$ cat src/rtl/control_pkg.sv
// ============================================================================
// control_pkg : opcodes, ALU ctrl codes, state encoding and strobe bundle
// Rev 1.0     : optional MULDIV_EN enables the mul/div sequences
// ============================================================================
`default_nettype none

package control_pkg;

    localparam logic [4:0] c_OP_LD   = 5'b00000;
    localparam logic [4:0] c_OP_LDI  = 5'b00001;
    localparam logic [4:0] c_OP_ST   = 5'b00010;
    localparam logic [4:0] c_OP_ADD  = 5'b00011;
    localparam logic [4:0] c_OP_SUB  = 5'b00100;
    localparam logic [4:0] c_OP_AND  = 5'b00101;
    localparam logic [4:0] c_OP_OR   = 5'b00110;
    localparam logic [4:0] c_OP_ROR  = 5'b00111;
    localparam logic [4:0] c_OP_ROL  = 5'b01000;
    localparam logic [4:0] c_OP_SHR  = 5'b01001;
    localparam logic [4:0] c_OP_SHRA = 5'b01010;
    localparam logic [4:0] c_OP_SHL  = 5'b01011;
    localparam logic [4:0] c_OP_ADDI = 5'b01100;
    localparam logic [4:0] c_OP_ANDI = 5'b01101;
    localparam logic [4:0] c_OP_ORI  = 5'b01110;
    localparam logic [4:0] c_OP_MUL  = 5'b01111;
    localparam logic [4:0] c_OP_DIV  = 5'b10000;
    localparam logic [4:0] c_OP_NEG  = 5'b10001;
    localparam logic [4:0] c_OP_NOT  = 5'b10010;
    localparam logic [4:0] c_OP_BR   = 5'b10011;
    localparam logic [4:0] c_OP_JR   = 5'b10100;
    localparam logic [4:0] c_OP_JAL  = 5'b10101;
    localparam logic [4:0] c_OP_IN   = 5'b10110;
    localparam logic [4:0] c_OP_OUT  = 5'b10111;
    localparam logic [4:0] c_OP_MFHI = 5'b11000;
    localparam logic [4:0] c_OP_MFLO = 5'b11001;
    localparam logic [4:0] c_OP_NOP  = 5'b11010;
    localparam logic [4:0] c_OP_HALT = 5'b11011;

    localparam logic [3:0] c_ALU_NONE = 4'd0;
    localparam logic [3:0] c_ALU_ADD  = 4'd2;
    localparam logic [3:0] c_ALU_SUB  = 4'd3;
    localparam logic [3:0] c_ALU_AND  = 4'd4;
    localparam logic [3:0] c_ALU_OR   = 4'd5;
    localparam logic [3:0] c_ALU_SHR  = 4'd6;
    localparam logic [3:0] c_ALU_SHRA = 4'd7;
    localparam logic [3:0] c_ALU_SHL  = 4'd8;
    localparam logic [3:0] c_ALU_ROR  = 4'd9;
    localparam logic [3:0] c_ALU_ROL  = 4'd10;
    localparam logic [3:0] c_ALU_MUL  = 4'd11;
    localparam logic [3:0] c_ALU_DIV  = 4'd12;
    localparam logic [3:0] c_ALU_NEG  = 4'd13;
    localparam logic [3:0] c_ALU_NOT  = 4'd14;

    // Tn is encoded as n+1 so the execute step number is state-1.
    typedef enum logic [3:0] {
        ST_RESET = 4'd0,
        ST_T0    = 4'd1,
        ST_T1    = 4'd2,
        ST_T2    = 4'd3,
        ST_T3    = 4'd4,
        ST_T4    = 4'd5,
        ST_T5    = 4'd6,
        ST_T6    = 4'd7,
        ST_T7    = 4'd8,
        ST_HALT  = 4'd9
    } state_t;

    typedef struct packed {
        logic pc_out;
        logic pc_in;
        logic inc_pc;
        logic mar_in;
        logic mdr_in;
        logic mdr_out;
        logic read;
        logic wren;
        logic ir_in;
        logic y_in;
        logic zlow_in;
        logic zhigh_in;
        logic zlow_out;
        logic zhigh_out;
        logic gra;
        logic grb;
        logic grc;
        logic r_in;
        logic r_out;
        logic ba_out;
        logic c_out;
        logic con_input;
        logic inport_out;
        logic outport_en;
        logic lo_in;
        logic lo_out;
        logic hi_in;
        logic hi_out;
    } strobes_t;

    // Final execute step (3..7) of an opcode; 0 means the fetch alone completes it.
    function automatic logic [2:0] last_step(input logic [4:0] op);
        case (op)
            c_OP_LD, c_OP_ST:                                   last_step = 3'd7;
            c_OP_BR:                                            last_step = 3'd6;
            c_OP_LDI, c_OP_ADD, c_OP_SUB, c_OP_AND, c_OP_OR,
            c_OP_ROR, c_OP_ROL, c_OP_SHR, c_OP_SHRA, c_OP_SHL,
            c_OP_ADDI, c_OP_ANDI, c_OP_ORI:                     last_step = 3'd5;
            c_OP_NEG, c_OP_NOT, c_OP_JAL:                       last_step = 3'd4;
            c_OP_JR, c_OP_IN, c_OP_OUT, c_OP_MFHI, c_OP_MFLO:   last_step = 3'd3;
`ifdef MULDIV_EN
            c_OP_MUL, c_OP_DIV:                                 last_step = 3'd6;
`endif
            default:                                            last_step = 3'd0;
        endcase
    endfunction

    function automatic logic [3:0] alu_code(input logic [4:0] op);
        case (op)
            c_OP_SUB:              alu_code = c_ALU_SUB;
            c_OP_AND, c_OP_ANDI:   alu_code = c_ALU_AND;
            c_OP_OR,  c_OP_ORI:    alu_code = c_ALU_OR;
            c_OP_SHR:              alu_code = c_ALU_SHR;
            c_OP_SHRA:             alu_code = c_ALU_SHRA;
            c_OP_SHL:              alu_code = c_ALU_SHL;
            c_OP_ROR:              alu_code = c_ALU_ROR;
            c_OP_ROL:              alu_code = c_ALU_ROL;
            c_OP_MUL:              alu_code = c_ALU_MUL;
            c_OP_DIV:              alu_code = c_ALU_DIV;
            c_OP_NEG:              alu_code = c_ALU_NEG;
            c_OP_NOT:              alu_code = c_ALU_NOT;
            default:               alu_code = c_ALU_ADD;
        endcase
    endfunction

endpackage

`default_nettype wire

$ cat src/rtl/control_decode.sv
// ============================================================================
// control_decode : combinational state + opcode -> strobe and ALU ctrl decode
// Rev 1.0        : mul/div sequences present only with MULDIV_EN
// ============================================================================
`default_nettype none

module control_decode
    import control_pkg::*;
(
    input  state_t       i_state,
    input  logic [4:0]   i_opcode,
    input  logic         i_con,
    input  logic         i_stop,
    output strobes_t     o_strb,
    output logic [3:0]   o_ctrl
);

    always_comb begin
        o_strb = '0;
        o_ctrl = c_ALU_NONE;
        case (i_state)
            ST_T0: begin
                if (!i_stop) begin
                    o_strb.pc_out  = 1'b1;
                    o_strb.mar_in  = 1'b1;
                    o_strb.inc_pc  = 1'b1;
                    o_strb.zlow_in = 1'b1;
                end
            end
            ST_T1: begin
                o_strb.read     = 1'b1;
                o_strb.mdr_in   = 1'b1;
                o_strb.zlow_out = 1'b1;
                o_strb.pc_in    = 1'b1;
            end
            ST_T2: begin
                o_strb.mdr_out = 1'b1;
                o_strb.ir_in   = 1'b1;
            end
            ST_T3, ST_T4, ST_T5, ST_T6, ST_T7: begin
                case (i_opcode)
                    c_OP_ADD, c_OP_SUB, c_OP_AND, c_OP_OR, c_OP_ROR, c_OP_ROL,
                    c_OP_SHR, c_OP_SHRA, c_OP_SHL, c_OP_ADDI, c_OP_ANDI, c_OP_ORI: begin
                        if (i_state == ST_T3) begin
                            o_strb.grb   = 1'b1;
                            o_strb.r_out = 1'b1;
                            o_strb.y_in  = 1'b1;
                        end else if (i_state == ST_T4) begin
                            if (i_opcode inside {c_OP_ADDI, c_OP_ANDI, c_OP_ORI}) begin
                                o_strb.c_out = 1'b1;
                            end else begin
                                o_strb.grc   = 1'b1;
                                o_strb.r_out = 1'b1;
                            end
                            o_strb.zlow_in = 1'b1;
                            o_ctrl         = alu_code(i_opcode);
                        end else if (i_state == ST_T5) begin
                            o_strb.zlow_out = 1'b1;
                            o_strb.gra      = 1'b1;
                            o_strb.r_in     = 1'b1;
                        end
                    end
                    c_OP_NEG, c_OP_NOT: begin
                        if (i_state == ST_T3) begin
                            o_strb.grb     = 1'b1;
                            o_strb.r_out   = 1'b1;
                            o_strb.zlow_in = 1'b1;
                            o_ctrl         = alu_code(i_opcode);
                        end else if (i_state == ST_T4) begin
                            o_strb.zlow_out = 1'b1;
                            o_strb.gra      = 1'b1;
                            o_strb.r_in     = 1'b1;
                        end
                    end
                    // ld/ldi/st share the effective-address computation in T3-T5
                    c_OP_LD, c_OP_LDI, c_OP_ST: begin
                        if (i_state == ST_T3) begin
                            o_strb.grb    = 1'b1;
                            o_strb.ba_out = 1'b1;
                            o_strb.y_in   = 1'b1;
                        end else if (i_state == ST_T4) begin
                            o_strb.c_out   = 1'b1;
                            o_strb.zlow_in = 1'b1;
                            o_ctrl         = c_ALU_ADD;
                        end else if (i_state == ST_T5) begin
                            o_strb.zlow_out = 1'b1;
                            if (i_opcode == c_OP_LDI) begin
                                o_strb.gra  = 1'b1;
                                o_strb.r_in = 1'b1;
                            end else begin
                                o_strb.mar_in = 1'b1;
                            end
                        end else if (i_state == ST_T6) begin
                            o_strb.mdr_in = 1'b1;
                            if (i_opcode == c_OP_ST) begin
                                o_strb.gra   = 1'b1;
                                o_strb.r_out = 1'b1;
                            end else begin
                                o_strb.read  = 1'b1;
                            end
                        end else if (i_opcode == c_OP_ST) begin
                            o_strb.wren = 1'b1;
                        end else begin
                            o_strb.mdr_out = 1'b1;
                            o_strb.gra     = 1'b1;
                            o_strb.r_in    = 1'b1;
                        end
                    end
                    c_OP_BR: begin
                        if (i_state == ST_T3) begin
                            o_strb.gra       = 1'b1;
                            o_strb.r_out     = 1'b1;
                            o_strb.con_input = 1'b1;
                        end else if (i_state == ST_T4) begin
                            o_strb.pc_out = 1'b1;
                            o_strb.y_in   = 1'b1;
                        end else if (i_state == ST_T5) begin
                            o_strb.c_out   = 1'b1;
                            o_strb.zlow_in = 1'b1;
                            o_ctrl         = c_ALU_ADD;
                        end else if (i_state == ST_T6) begin
                            o_strb.zlow_out = 1'b1;
                            o_strb.pc_in    = i_con;
                        end
                    end
                    c_OP_JR: begin
                        o_strb.gra   = 1'b1;
                        o_strb.r_out = 1'b1;
                        o_strb.pc_in = 1'b1;
                    end
                    c_OP_JAL: begin
                        if (i_state == ST_T3) begin
                            o_strb.pc_out = 1'b1;
                            o_strb.grb    = 1'b1;
                            o_strb.r_in   = 1'b1;
                        end else begin
                            o_strb.gra   = 1'b1;
                            o_strb.r_out = 1'b1;
                            o_strb.pc_in = 1'b1;
                        end
                    end
                    c_OP_MFHI, c_OP_MFLO, c_OP_IN: begin
                        o_strb.hi_out     = (i_opcode == c_OP_MFHI);
                        o_strb.lo_out     = (i_opcode == c_OP_MFLO);
                        o_strb.inport_out = (i_opcode == c_OP_IN);
                        o_strb.gra        = 1'b1;
                        o_strb.r_in       = 1'b1;
                    end
                    c_OP_OUT: begin
                        o_strb.gra        = 1'b1;
                        o_strb.r_out      = 1'b1;
                        o_strb.outport_en = 1'b1;
                    end
`ifdef MULDIV_EN
                    c_OP_MUL, c_OP_DIV: begin
                        if (i_state == ST_T3) begin
                            o_strb.gra   = 1'b1;
                            o_strb.r_out = 1'b1;
                            o_strb.y_in  = 1'b1;
                        end else if (i_state == ST_T4) begin
                            o_strb.grb      = 1'b1;
                            o_strb.r_out    = 1'b1;
                            o_strb.zlow_in  = 1'b1;
                            o_strb.zhigh_in = 1'b1;
                            o_ctrl          = alu_code(i_opcode);
                        end else if (i_state == ST_T5) begin
                            o_strb.zlow_out = 1'b1;
                            o_strb.lo_in    = 1'b1;
                        end else if (i_state == ST_T6) begin
                            o_strb.zhigh_out = 1'b1;
                            o_strb.hi_in     = 1'b1;
                        end
                    end
`endif
                    default: ;
                endcase
            end
            default: ;
        endcase
    end

endmodule

`default_nettype wire

$ cat src/rtl/control_unit.sv
// ============================================================================
// control_unit : hardwired T-state sequencer; define MULDIV_EN for mul/div
// Rev 1.0      : initial release
// ============================================================================
`default_nettype none

module control_unit
    import control_pkg::*;
(
    input  logic        Clock,
    input  logic        Clear,
    input  logic [31:0] IR,
    input  logic        conOut,
    input  logic        Stop,
    output logic        Run,
    output logic        PCout,
    output logic        PCin,
    output logic        IncPC,
    output logic        MARin,
    output logic        MDRin,
    output logic        MDRout,
    output logic        Read,
    output logic        wren,
    output logic        IRin,
    output logic        Yin,
    output logic        Zlowin,
    output logic        Zhighin,
    output logic        Zlowout,
    output logic        Zhighout,
    output logic        Gra,
    output logic        Grb,
    output logic        Grc,
    output logic        Rin,
    output logic        Rout,
    output logic        BAout,
    output logic        Cout,
    output logic        conInput,
    output logic        InPortout,
    output logic        outPortEnable,
    output logic        LOin,
    output logic        LOout,
    output logic        HIin,
    output logic        HIout,
    output logic [3:0]  ctrl
);

    state_t     r_state;
    state_t     w_next;
    logic [4:0] w_opcode;
    logic [2:0] w_last;
    logic [3:0] w_step;
    strobes_t   w_strb;
    logic       w_unused_ir;

    assign w_opcode    = IR[31:27];
    assign w_unused_ir = ^IR[26:0];
    assign w_last      = last_step(w_opcode);
    assign w_step      = r_state - 4'd1;

    always_ff @(posedge Clock or negedge Clear) begin
        if (!Clear) begin
            r_state <= ST_RESET;
        end else begin
            r_state <= w_next;
        end
    end

    always_comb begin
        w_next = r_state;
        case (r_state)
            ST_RESET: w_next = ST_T0;
            ST_T0:    w_next = Stop ? ST_T0 : ST_T1;
            ST_T1:    w_next = ST_T2;
            ST_T2: begin
                if (w_opcode == c_OP_HALT) begin
                    w_next = ST_HALT;
                end else if (w_last == 3'd0) begin
                    w_next = ST_T0;
                end else begin
                    w_next = ST_T3;
                end
            end
            ST_T3, ST_T4, ST_T5, ST_T6, ST_T7: begin
                // Returning straight to T0 after the final step leaves no idle cycle.
                if (w_step == {1'b0, w_last}) begin
                    w_next = ST_T0;
                end else begin
                    w_next = state_t'(r_state + 4'd1);
                end
            end
            ST_HALT:  w_next = ST_HALT;
            default:  w_next = ST_RESET;
        endcase
    end

    control_decode u_decode (
        .i_state  (r_state),
        .i_opcode (w_opcode),
        .i_con    (conOut),
        .i_stop   (Stop),
        .o_strb   (w_strb),
        .o_ctrl   (ctrl)
    );

    assign Run           = (r_state != ST_RESET) && (r_state != ST_HALT);
    assign PCout         = w_strb.pc_out;
    assign PCin          = w_strb.pc_in;
    assign IncPC         = w_strb.inc_pc;
    assign MARin         = w_strb.mar_in;
    assign MDRin         = w_strb.mdr_in;
    assign MDRout        = w_strb.mdr_out;
    assign Read          = w_strb.read;
    assign wren          = w_strb.wren;
    assign IRin          = w_strb.ir_in;
    assign Yin           = w_strb.y_in;
    assign Zlowin        = w_strb.zlow_in;
    assign Zlowout       = w_strb.zlow_out;
    assign Gra           = w_strb.gra;
    assign Grb           = w_strb.grb;
    assign Grc           = w_strb.grc;
    assign Rin           = w_strb.r_in;
    assign Rout          = w_strb.r_out;
    assign BAout         = w_strb.ba_out;
    assign Cout          = w_strb.c_out;
    assign conInput      = w_strb.con_input;
    assign InPortout     = w_strb.inport_out;
    assign outPortEnable = w_strb.outport_en;
    assign LOout         = w_strb.lo_out;
    assign HIout         = w_strb.hi_out;

`ifdef MULDIV_EN
    assign Zhighin  = w_strb.zhigh_in;
    assign Zhighout = w_strb.zhigh_out;
    assign LOin     = w_strb.lo_in;
    assign HIin     = w_strb.hi_in;
`else
    logic w_unused_md;
    assign w_unused_md = ^{w_strb.zhigh_in, w_strb.zhigh_out, w_strb.lo_in, w_strb.hi_in};
    assign Zhighin  = 1'b0;
    assign Zhighout = 1'b0;
    assign LOin     = 1'b0;
    assign HIin     = 1'b0;
`endif

endmodule

`default_nettype wire

$ cat config.mk
export PLATFORM = ihp-sg13g2
export DESIGN_NAME = control_unit
export DESIGN_NICKNAME = d
export VERILOG_FILES = /design/src/rtl/control_pkg.sv /design/src/rtl/control_decode.sv /design/src/rtl/control_unit.sv
export SDC_FILE = /design/constraint.sdc
export NUM_CORES = 1
export LEC_CHECK = 0
export ABC_AREA = 1
export BUFFER_PORTS_ARGS = -buffer_cell sg13g2_buf_2
export CELL_PAD_IN_SITES_DETAIL_PLACEMENT = 0
export CELL_PAD_IN_SITES_GLOBAL_PLACEMENT = 1
export CORE_ASPECT_RATIO = 0.6
export CORE_MARGIN = 20
export CORE_UTILIZATION = 27
export CTS_BUF_LIST = sg13g2_buf_8 sg13g2_buf_16
export DETAILED_ROUTE_END_ITERATION = 7
export PLACE_DENSITY_LB_ADDON = 0.25
export REMOVE_ABC_BUFFERS = 1
export SYNTH_ARGS = -nofsm -noshare
export SYNTH_HDL_FRONTEND = slang
export SYNTH_SLANG_ARGS = --single-unit
export TNS_END_PERCENT = 20
$ cat constraint.sdc
create_clock -name Clock -period 1.1 [get_ports Clock]
set_clock_uncertainty 0.05 [all_clocks]
set_input_delay 0.11 -clock Clock [delete_from_list [all_inputs] [get_ports Clock]]
set_output_delay 0.11 -clock Clock [all_outputs]
set_load 0.02 [all_outputs]
# Word-level counts from Yosys, hierarchy flattened

Memory sizes are Yosys's and may differ from the RTL's.
Index checks and enable logic that the tools add are counted.

$add $sub $neg: 2
Equal/unequal tests: 35
Multiplexer cells: 93
Reduce and logical (&&, ||, !) cells: 16

Operator list:

| cell                                                            | number |
|---|---|
| 5-bit == test, second input constant                            | 10 |
| 1-bit two-way mux                                               | 50 |
| 4-bit two-way mux                                               | 10 |
| 5-bit by 4-bit == test with 1-bit output, second input constant | 7 |
| 4-bit case mux with 6 select lines                              | 1 |
| 5-bit by 3-bit == test with 1-bit output, second input constant | 4 |
| 1-bit case mux with 2 select lines                              | 10 |
| 2-bit two-way mux                                               | 9 |
| 18-bit OR reduction                                             | 1 |
| 4-bit by 3-bit == test with 1-bit output, second input constant | 4 |
| 4-bit case mux with 4 select lines                              | 1 |
| 5-bit two-way mux                                               | 3 |
| 15-bit OR reduction                                             | 1 |
| 1-bit case mux with 3 select lines                              | 4 |
| 12-bit OR reduction                                             | 1 |
| 5-bit by 2-bit == test with 1-bit output, second input constant | 2 |
| 10-bit two-way mux                                              | 1 |
| 1-bit case mux with 5 select lines                              | 2 |
| 5-bit OR reduction                                              | 2 |
| 3-bit OR reduction                                              | 3 |
| 4-bit by 2-bit == test with 1-bit output, second input constant | 2 |
| 4-bit == test, second input constant                            | 2 |
| 1-bit case mux with 6 select lines                              | 1 |
| 5-bit by 1-bit == test with 1-bit output, second input constant | 1 |
| other kinds (13)                                                | 14 |

Register bits: 4
ROM bits: 352
Input port bits: 36
Output and inout port bits: 33
Word-level logic and storage cells: 150
Memories kept: 3

Memories:

| memory          | depth | bits a word | read ports | clocked after memory_dff | wr ports | line               | source |
|---|---|---|---|---|---|---|---|
| (no name shown) | 32    | 4           | 1          | 0                        | 0        | control_pkg.sv:116 | `case (op)` |
| (no name shown) | 32    | 4           | 1          | 0                        | 0        | control_pkg.sv:116 |  |
| (no name shown) | 32    | 3           | 1          | 0                        | 0        | control_pkg.sv:100 | `case (op)` |

# Depth between registers and ports, before layout

Gate-level depths: netlist (run 1).

Depth after elaboration: 8
Mapped depth: 12
Gate-level depth less buffers: 12

# Cells and area by module

Synthesis (run 1) repeated with hierarchy kept, for this count alone.

Cell total of the unflattened synthesis: 242
Area total of the unflattened synthesis: 2110.1 µm²

Modules (own cells, without submodules):

| module         | times used | cells each | area each (µm²) | seq. area each (µm²) |
|---|---|---|---|---|
| control_decode | 1          | 150        | 1222.9          | 0.0 |
| control_unit   | 1          | 92         | 887.2           | 196.0 |

# Least setup slack after synthesis (run 1)

Ideal clock, no wire load.

Path kind: reg2out
Start: reg r_state[0]
End: out Rout
Arrival time: 1133 ps
Data required time: 940 ps
Path slack: -193 ps
Cell stages (with the launch flop): 11
Buffers on the path: 0
Path through: dfrbpq_1 inv_1 nor2_2 inv_1 nor2_2 inv_1 nor2_1 nand2_2 nor2_1 o21ai_1 a21oi_1

Longest elaborated chain between the ends: 7
Elaborated cells on any way between the ends: 16
Those cells by class: eq/ne (5); mux (10); reduce/logical (1)

RTL lines:

| item                                     | line                                       | source |
|---|---|---|
| start: declaration                       | control_unit.sv:47                         | `state_t r_state;` |
| start signal: assignment                 | control_unit.sv:64                         | `r_state <= w_next;` |
| 4-bit by 3-bit == test with 1-bit output | control_decode.sv:21, control_decode.sv:93 |  |
| 1-bit two-way mux                        | control_decode.sv:93                       | `end else if (i_state == ST_T6) begin` |
| 1-bit two-way mux                        | control_decode.sv:85                       | `end else if (i_state == ST_T5) begin` |
| 2-bit two-way mux                        | control_decode.sv:81                       | `end else if (i_state == ST_T4) begin` |
| 2-bit two-way mux                        | control_decode.sv:77                       | `if (i_state == ST_T3) begin` |
| 1-bit case mux with 5 select lines       | control_decode.sv:41                       | `case (i_opcode)` |
| 10-bit two-way mux *                     | control_decode.sv:21                       | `case (i_state)` |
| end: declaration                         | control_unit.sv:34                         | `output logic Rout,` |

Mark *: on every way between the ends. The rest lies on a longest branch, timed or not.

# Worst setup path after layout (run 1)

Start: reg r_state[0]
End: out Rin

Longest elaborated chain between the ends: 7
Elaborated cells on any way between the ends: 18
Those cells by class: eq/ne (5); mux (12); reduce/logical (1)

RTL lines:

| item                                     | line                                       | source |
|---|---|---|
| 4-bit by 3-bit == test with 1-bit output | control_decode.sv:21, control_decode.sv:93 |  |
| 1-bit two-way mux                        | control_decode.sv:93                       |  |
| 1-bit two-way mux                        | control_decode.sv:85                       |  |
| 2-bit two-way mux                        | control_decode.sv:81                       |  |
| 2-bit two-way mux                        | control_decode.sv:77                       |  |
| 1-bit case mux with 5 select lines       | control_decode.sv:41                       |  |
| 10-bit two-way mux *                     | control_decode.sv:21                       |  |
| end: declaration                         | control_unit.sv:33                         | `output logic Rin,` |

Marked as above.

==> metrics.md, run 1 <==
| Metric | Value |
|---|---|
| Share of layout cells above drive strength 1 | between 30% and 40% |
| Final setup violating endpoints | 32 |
| Placed cell count | around 340 |
| CP Class | reg2out |
| R2R Setup Slk | -0.07 ns |
| GPL Wtd Cong | about 0.55 |
| Startpoint type of the worst setup path | flop |
| Initial antenna violation count | 0 |
| Peak supply drop | 13.9 mV |
| Crit path depth | 10 |
| Reg2reg path depth | 11 |
| Drt drc | 0 |
| Flops & latches, synth | 4 |
| Ys Warns | 1 |
| Aggregate global routing overflow | 0 |
| Drt initial violations | 95 |
| Well Taps | 0 |
| R2R Path Start | r_state[1] |
| Die W | approximately 150 um |
| Pins over their slew limit | 0 |
| Commonest cells after routing, fill and taps aside | 101 x buf_1, 48 x buf_2, 34 x nand2_1, 26 x nor2_2, 23 x nor2_1 |
| Vias | around 1700 |
| Post-synthesis cell area | 0.00179 mm2 |
| RSZ-0062 raised after global routing | yes |
| Diodes inserted | 0 |
| Count of different cell masters after synthesis | 27 |
| Nets@finish | roughly 400 |
| Pins over their fanout limit | 0 |
| R2R Path End | r_state[0] |
| Clk pin slew, worst setup/hold paths | 0.02 ns |
| Post-Route WL | roughly 7000 um |
| CTS tree | done |
| Wire length on Metal2 | 3250 um |
| Max Freq | 779 MHz |
| Final ANT Viol Nets | 0 |
| Biggest regs | r_state x4 |
| Endpoint class of the critical path | primary output |
| Worst path cell trace | buf_1 -> nand2_1 -> nor2_2 -> buf_1 -> nor2_1 -> nor2_1 -> nor2_1 -> a21oi_2 -> a21oi_2 -> buf_8 |
| First-pass GRT wire length | about 11000 um |
| Critical path arrival | 1.12 ns |
| Largest Register | r_state |
| Actual slew at the worst max-slew pin | 0.144 ns |
| Port Buf Inserts | 37 |
| Drt first pass iters | 4 |
| HP Class | in2async |
| Synthesized instance count | roughly 200 |
| Max FFs per register | 4 |
| Root buffer cell | buf_8 |
| CTS Sinks | 4 |
| Failing checks | negative setup slack |
| Critical path's top delay family | simple AND/OR/NAND/NOR gates |
| Avg WL per Cell | approximately 19 um |
| Final worst-path cycle share | 117% |
| Crit path to | Rin |
| Max-cap viol count | 0 |
| Max clock buf depth | 2 |
| Die Span Y | just over 100 um |
| Routed length on Metal4 | ~90 um |
| Die Footprint | about 0.015 mm2 |
| Total CTS buffers | 3 |
| CP max stage cell | dfrbpq_2 |
| Post-route insts no fill | between 300 and 400 |
| Worst path max stage delay | 0.21 ns |
| Worst Path Buf+Inv | 3 |
| Worst EP required | about 0.94 ns |
| Number of global-route vias before repair | approximately 1900 |
| Dpl cell area | ~0.0029 mm2 |
| Final hold violations | 0 |
| Placement Rows | 15 |
| Clock Latency Late Sink | 0.12 ns |
| Synthesis-to-layout area growth | 91.9% |
| Number of I/O pins | between 60 and 70 |
| Cell area after layout | about 0.0034 mm2 |
| Pre-CTS setup slack | -0.160 ns |
| Worst Setup SP | r_state[0] |
| Seq/Total Area, Yosys | a little over a tenth |
| Worst hold slack | approximately 0.15 ns |
| Initial Util | 30.2% |
| Min Tclk post-route | about 1.3 ns |
| CP dominant cell by count | nor2_1 |
| # H-tree levels | 1 |
| Outcome | complete, but fails checks |
| Filler cell count | just under 400 |
| Final setup margin | -0.183 ns |
| Core box area | approximately 0.0059 mm2 |
| Pin count of the biggest net entering global routing | 8 |
| Post-DP HPWL | between 5000 and 6000 um |
| Leakage | approximately 170 nW |
| Max FO, Critical Path | 4 |
| Total track usage | between 6 and 7% |
| Commonest non-fill, non-tap cell in the layout | buf_1 |
| Uppermost layer routed | Metal4 |
| Syn avg cell area | ~8.8 um2 |
| Slew HR | 94.3% |
| Pwr dens | roughly 690 mW/mm2 |
| Metal3 routed WL | roughly 3700 um |
| Via density | between 4 and 5 |
## power breakdown
| group | total, W | internal, W | switching [W] |
|---|---|---|---|
| logic | 0.00178 | 0.000816 | 0.000962 |
| registers | 0.000333 | 0.000300 | 0.0000336 |
| clock network | 0.000257 | 0.000199 | 0.0000577 |
## worst register-to-register path: cells and delay by family (launching register included)
family / cells / stage delay (ns)
XOR/XNOR: 1 / 0.09
buffers and inverters: 3 / 0.26
flip-flops: 1 / 0.17
AND/OR/NAND/NOR: 7 / 0.49
## final cells by class
| cell class | count | area, um2 | area share, % |
|---|---|---|---|
| multi-input cells | 160 | 1560 | 45.4 |
| repair buffers | 158 | 1360 | 39.7 |
| inverters | 34 | 214 | 6.24 |
| flip-flops and latches | 4 | 198 | 5.76 |
| clock buffers | 3 | 70.8 | 2.06 |
| tie cells | 4 | 29.0 | 0.846 |
## worst min-delay path by stage
stage | startpoint | to | cells past startpoint
CTS | Clear | r_state[0] | 1
floorplan | Clear | r_state[0] | 0
finish | Clear | r_state[0] | 1
detailed placement | Clear | r_state[3] | 1
global placement | Clear | r_state[3] | 1
global route | Clear | r_state[0] | 1
## cell families after synthesis
logic type             after synthesis  share of synthesized area [%]
buffers and inverters               39                           13.1
AO/OA/AOI/OAI                       30                           16.0
other                                1                          0.406
XOR/XNOR                             2                           1.62
flip-flops                           4                           11.0
AND/OR/NAND/NOR                    128                           57.9
## synthesized netlist by cell type
cell | instances | area [um2]
a221oi_1 | 1 | 14.5
tielo | 1 | 7.26
nor2b_2 | 1 | 12.7
a21oi_1 | 12 | 109
or2_2 | 1 | 10.9
nand2_2 | 5 | 54.4
nand2b_1 | 1 | 9.07
a22oi_1 | 1 | 10.8
inv_1 | 33 | 180
nor2_2 | 3 | 32.7
and3_1 | 1 | 12.7
nor2_1 | 46 | 334
nand2b_2 | 1 | 14.5
inv_4 | 1 | 10.9
and2_1 | 2 | 18.1
a21o_1 | 2 | 25.4
dfrbpq_1 | 4 | 196
buf_1 | 4 | 29.0
xnor2_1 | 2 | 29.0
nor2b_1 | 3 | 27.2
nor4_1 | 2 | 21.8
buf_4 | 1 | 14.5
nor3_1 | 6 | 54.4
nand2_1 | 43 | 312
nand3b_1 | 1 | 12.7
nand3_1 | 12 | 109
o21ai_1 | 14 | 127
## repair_timing
item,in CTS,in global routing
setup buffers,14,4
endpoints found under the setup margin,30,33
endpoints found under the hold margin,0,0
hold buffers,0,0
pin swaps,16,14
resized for setup,45,32
## stage by stage
stage,util (%),power (W),setup TNS (ns)
2_1_floorplan,-,0.00105,-0.441
3_3_place_gp,48.9,0.00171,-1.75
3_5_place_dp,48.9,0.00171,-1.79
4_1_cts,55.0,0.00217,-2.23
5_1_grt,57.9,0.00252,-5.26
6_report,57.9,0.00237,-3.00
## metal layers
| metal | up-vias | track usage (%) |
|---|---|---|
| Metal4 | 0 | 0 |
| Metal5 | - | 0 |
| Metal3 | 20 | 12.4 |
| Metal2 | 725 | 13.4 |
| Metal1 | 954 | - |
No activity file was read; power rests on OpenSTA's default activity.
==> inputs of run 2 (changes only) <==
- CAP_MARGIN: default -> 15
- CORE_ASPECT_RATIO: 0.6 -> default
- CORE_UTILIZATION: 27 -> 28
- CTS_BUF_LIST: sg13g2_buf_8 sg13g2_buf_16 -> sg13g2_buf_8
==> metrics.md, run 2 (same netlist as run 1, synthesis figures left out) <==
| Metric | Value |
|---|---|
| Outcome | complete, but fails checks |
| Failing checks | negative setup slack |
| Die W | 120 um (-17%) |
| Drt first pass iters | 4 (unchanged) |
| CTS tree | done |
| Die Span Y | 120 um (+16%) |
| Largest Register | r_state |
| Startpoint type of the worst setup path | flop |
| Endpoint class of the critical path | primary output |
| Final ANT Viol Nets | 0 (unchanged) |
| Max Freq | 790 MHz (+1.3%) |
| Drt drc | 0 (unchanged) |
| Critical path arrival | 1.11 ns (about the same) |
| Aggregate global routing overflow | 0 (unchanged) |
| Max FO, Critical Path | 4 (unchanged) |
| First-pass GRT wire length | 9890 um (-11%) |
| Die Footprint | 0.0144 mm2 (-3.8%) |
| Diodes inserted | 0 (unchanged) |
| Initial antenna violation count | 0 (unchanged) |
| Final setup violating endpoints | 28 (-13%) |
| Pre-CTS setup slack | -0.159 ns (+0.00115 ns) |
| Post-DP HPWL | 5200 um (-7.8%) |
| Placement Rows | 20 (+5) |
| CP max stage cell | dfrbpq_2 |
| Final worst-path cycle share | 115% (-1.5 points) |
| Root buffer cell | buf_8 |
| R2R Setup Slk | -0.10 ns (-0.03 ns) |
| Well Taps | 0 (unchanged) |
| Clk pin slew, worst setup/hold paths | 0.02 ns (about the same) |
| Slew HR | 93.3% (-1.0 points) |
| # H-tree levels | 1 (unchanged) |
| Hold buffers post-CTS | 0 (unchanged) |
| HP Class | in2async |
| Worst EP required | 0.94 ns (about the same) |
| GPL Wtd Cong | 0.510 (-6.9%) |
| Total track usage | 6.03% (-0.41 points) |
| Clock Latency Late Sink | 0.12 ns (about the same) |
| Actual slew at the worst max-slew pin | 0.169 ns (+0.0252 ns) |
| Worst hold slack | 0.137 ns (-0.0157 ns) |
| Filler cell count | 397 (+3.1%) |
| Pin count of the biggest net entering global routing | 8 (unchanged) |
| Number of global-route vias before repair | 1692 (-10%) |
| Commonest non-fill, non-tap cell in the layout | buf_1 |
| Min Tclk post-route | 1.27 ns (-0.0170 ns) |
| Via density | 4.63 (-1.1%) |
| Initial Util | 29.7% (-0.45 points) |
| Final setup margin | -0.166 ns (+0.0170 ns) |
| Nets@finish | 400 (-0.25%) |
| Total CTS buffers | 3 (unchanged) |
| Final TNS setup | -2.76 ns (+0.244 ns) |
| Worst path cell trace | inv_2 -> nor2_2 -> inv_2 -> nor2_2 -> inv_2 -> nor2_2 -> nand2_2 -> buf_2 -> buf_1 -> o21ai_1 -> buf_2 |
| Tot Pwr | 0.00223 W (-5.8%) |
| RSZ-0062 raised after global routing | yes |
| CP Class | reg2out |
| Commonest cells after routing, fill and taps aside | 103 x buf_1, 49 x buf_2, 33 x nand2_1, 31 x nor2_1, 25 x inv_1 |
| Share of layout cells above drive strength 1 | 32.0% (-4.0 points) |
| Vias | 1675 (-1.4%) |
| Pins over their fanout limit | 0 (unchanged) |
| Max FFs per register | 4 (unchanged) |
| Post-Route WL | 6250 um (-12%) |
| Max clock buf depth | 2 (unchanged) |
| Port Buf Inserts | 37 (unchanged) |
| Pwr dens | 671 mW/mm2 (-2.7%) |
| Biggest regs | r_state x4 |
| Pins over their slew limit | 0 (unchanged) |
| Drt initial violations | 51 (-46%) |
| CTS Sinks | 4 (unchanged) |
| Synthesis-to-layout area growth | 85.8% |
| Final hold violations | 0 (unchanged) |
| Worst Path Buf+Inv | 6 (+3) |
| Number of I/O pins | 69 (unchanged) |
| Avg WL per Cell | 17.3 um (-11%) |
| Max-cap viol count | 0 (unchanged) |
| Critical path's top delay family | buffers and inverters |
| Peak supply drop | 6.12 mV (-56%) |
| Core box area | 0.00602 mm2 (+1.5%) |
| Leakage | 183 nW (+6.2%) |
| Worst path max stage delay | 0.21 ns (about the same) |
[run 2: cell types whose count changed in the layout (fill, tap and decap cells not counted), sizes merged]
cell	delta
buf	-1
[run 2: final cells by class]
cell class / instances / area (um2) / share of cell area [%]
Clock buffer: 3 / 70.8 / 2.13
Tie cell: 4 / 29.0 / 0.873
Multi-Input combinational cell: 160 / 1520 / 45.7
Timing Repair Buffer: 157 / 1300 / 39.1
Sequential cell: 4 / 200 / 6.00
Inverter: 34 / 205 / 6.17
[run 2: repair_timing]
item | CTS | global route
pin swaps | 17 | 7
hold endpoints to repair | 0 | 0
cloned | 0 | 0
setup buffers | 11 | 8
resized for setup | 46 | 15
setup endpoints to repair | 31 | 33
[run 2: final timing paths]
path / startpoint / end / cells after the start
min reg2reg: r_state[2] / r_state[3] / 4
max reg2reg: r_state[0] / r_state[0] / 13
max in group asynchronous: Clear / r_state[2] / 1
min: Clear / r_state[0] / 1
min in group Clock: Stop / r_state[0] / 4
max: r_state[0] / ctrl[3] / 11
[run 2: worst reg2reg max path, stage by stage (launching register included)]
cell,delay [ns]
dfrbpq_2,0.20
nor2_2,0.07
buf_2,0.09
nand2_2,0.05
buf_1,0.08
buf_1,0.07
xnor2_1,0.08
nand2_1,0.07
nor2b_2,0.05
nand3_1,0.07
buf_4,0.10
nand2_1,0.04
nand2_1,0.05
nand2_1,0.03
[run 2: metrics by stage]
| step | utilization (%) | area (um2) | std cells |
|---|---|---|---|
| floorplan | - | 1770 | 202 |
| global placement | 47.4 | 2860 | 340 |
| detailed placement | 47.4 | 2860 | 340 |
| CTS | 53.0 | 3190 | 354 |
| global route | 55.2 | 3320 | 362 |
| finish | 55.2 | 3320 | 362 |
[run 2: routing by layer]
layer / wire length [um] / track usage [%]
Metal5: 0 / 0
Metal4: 81 / 0
Metal3: 2600 / 9.18
Metal2: 3570 / 15.8
[run 2: report_power, final]
part	total (W)	internal [W]	switching [W]
clock	0.000253	0.000199	0.0000539
sequential	0.000345	0.000303	0.0000423
combinational	0.00163	0.000752	0.000881
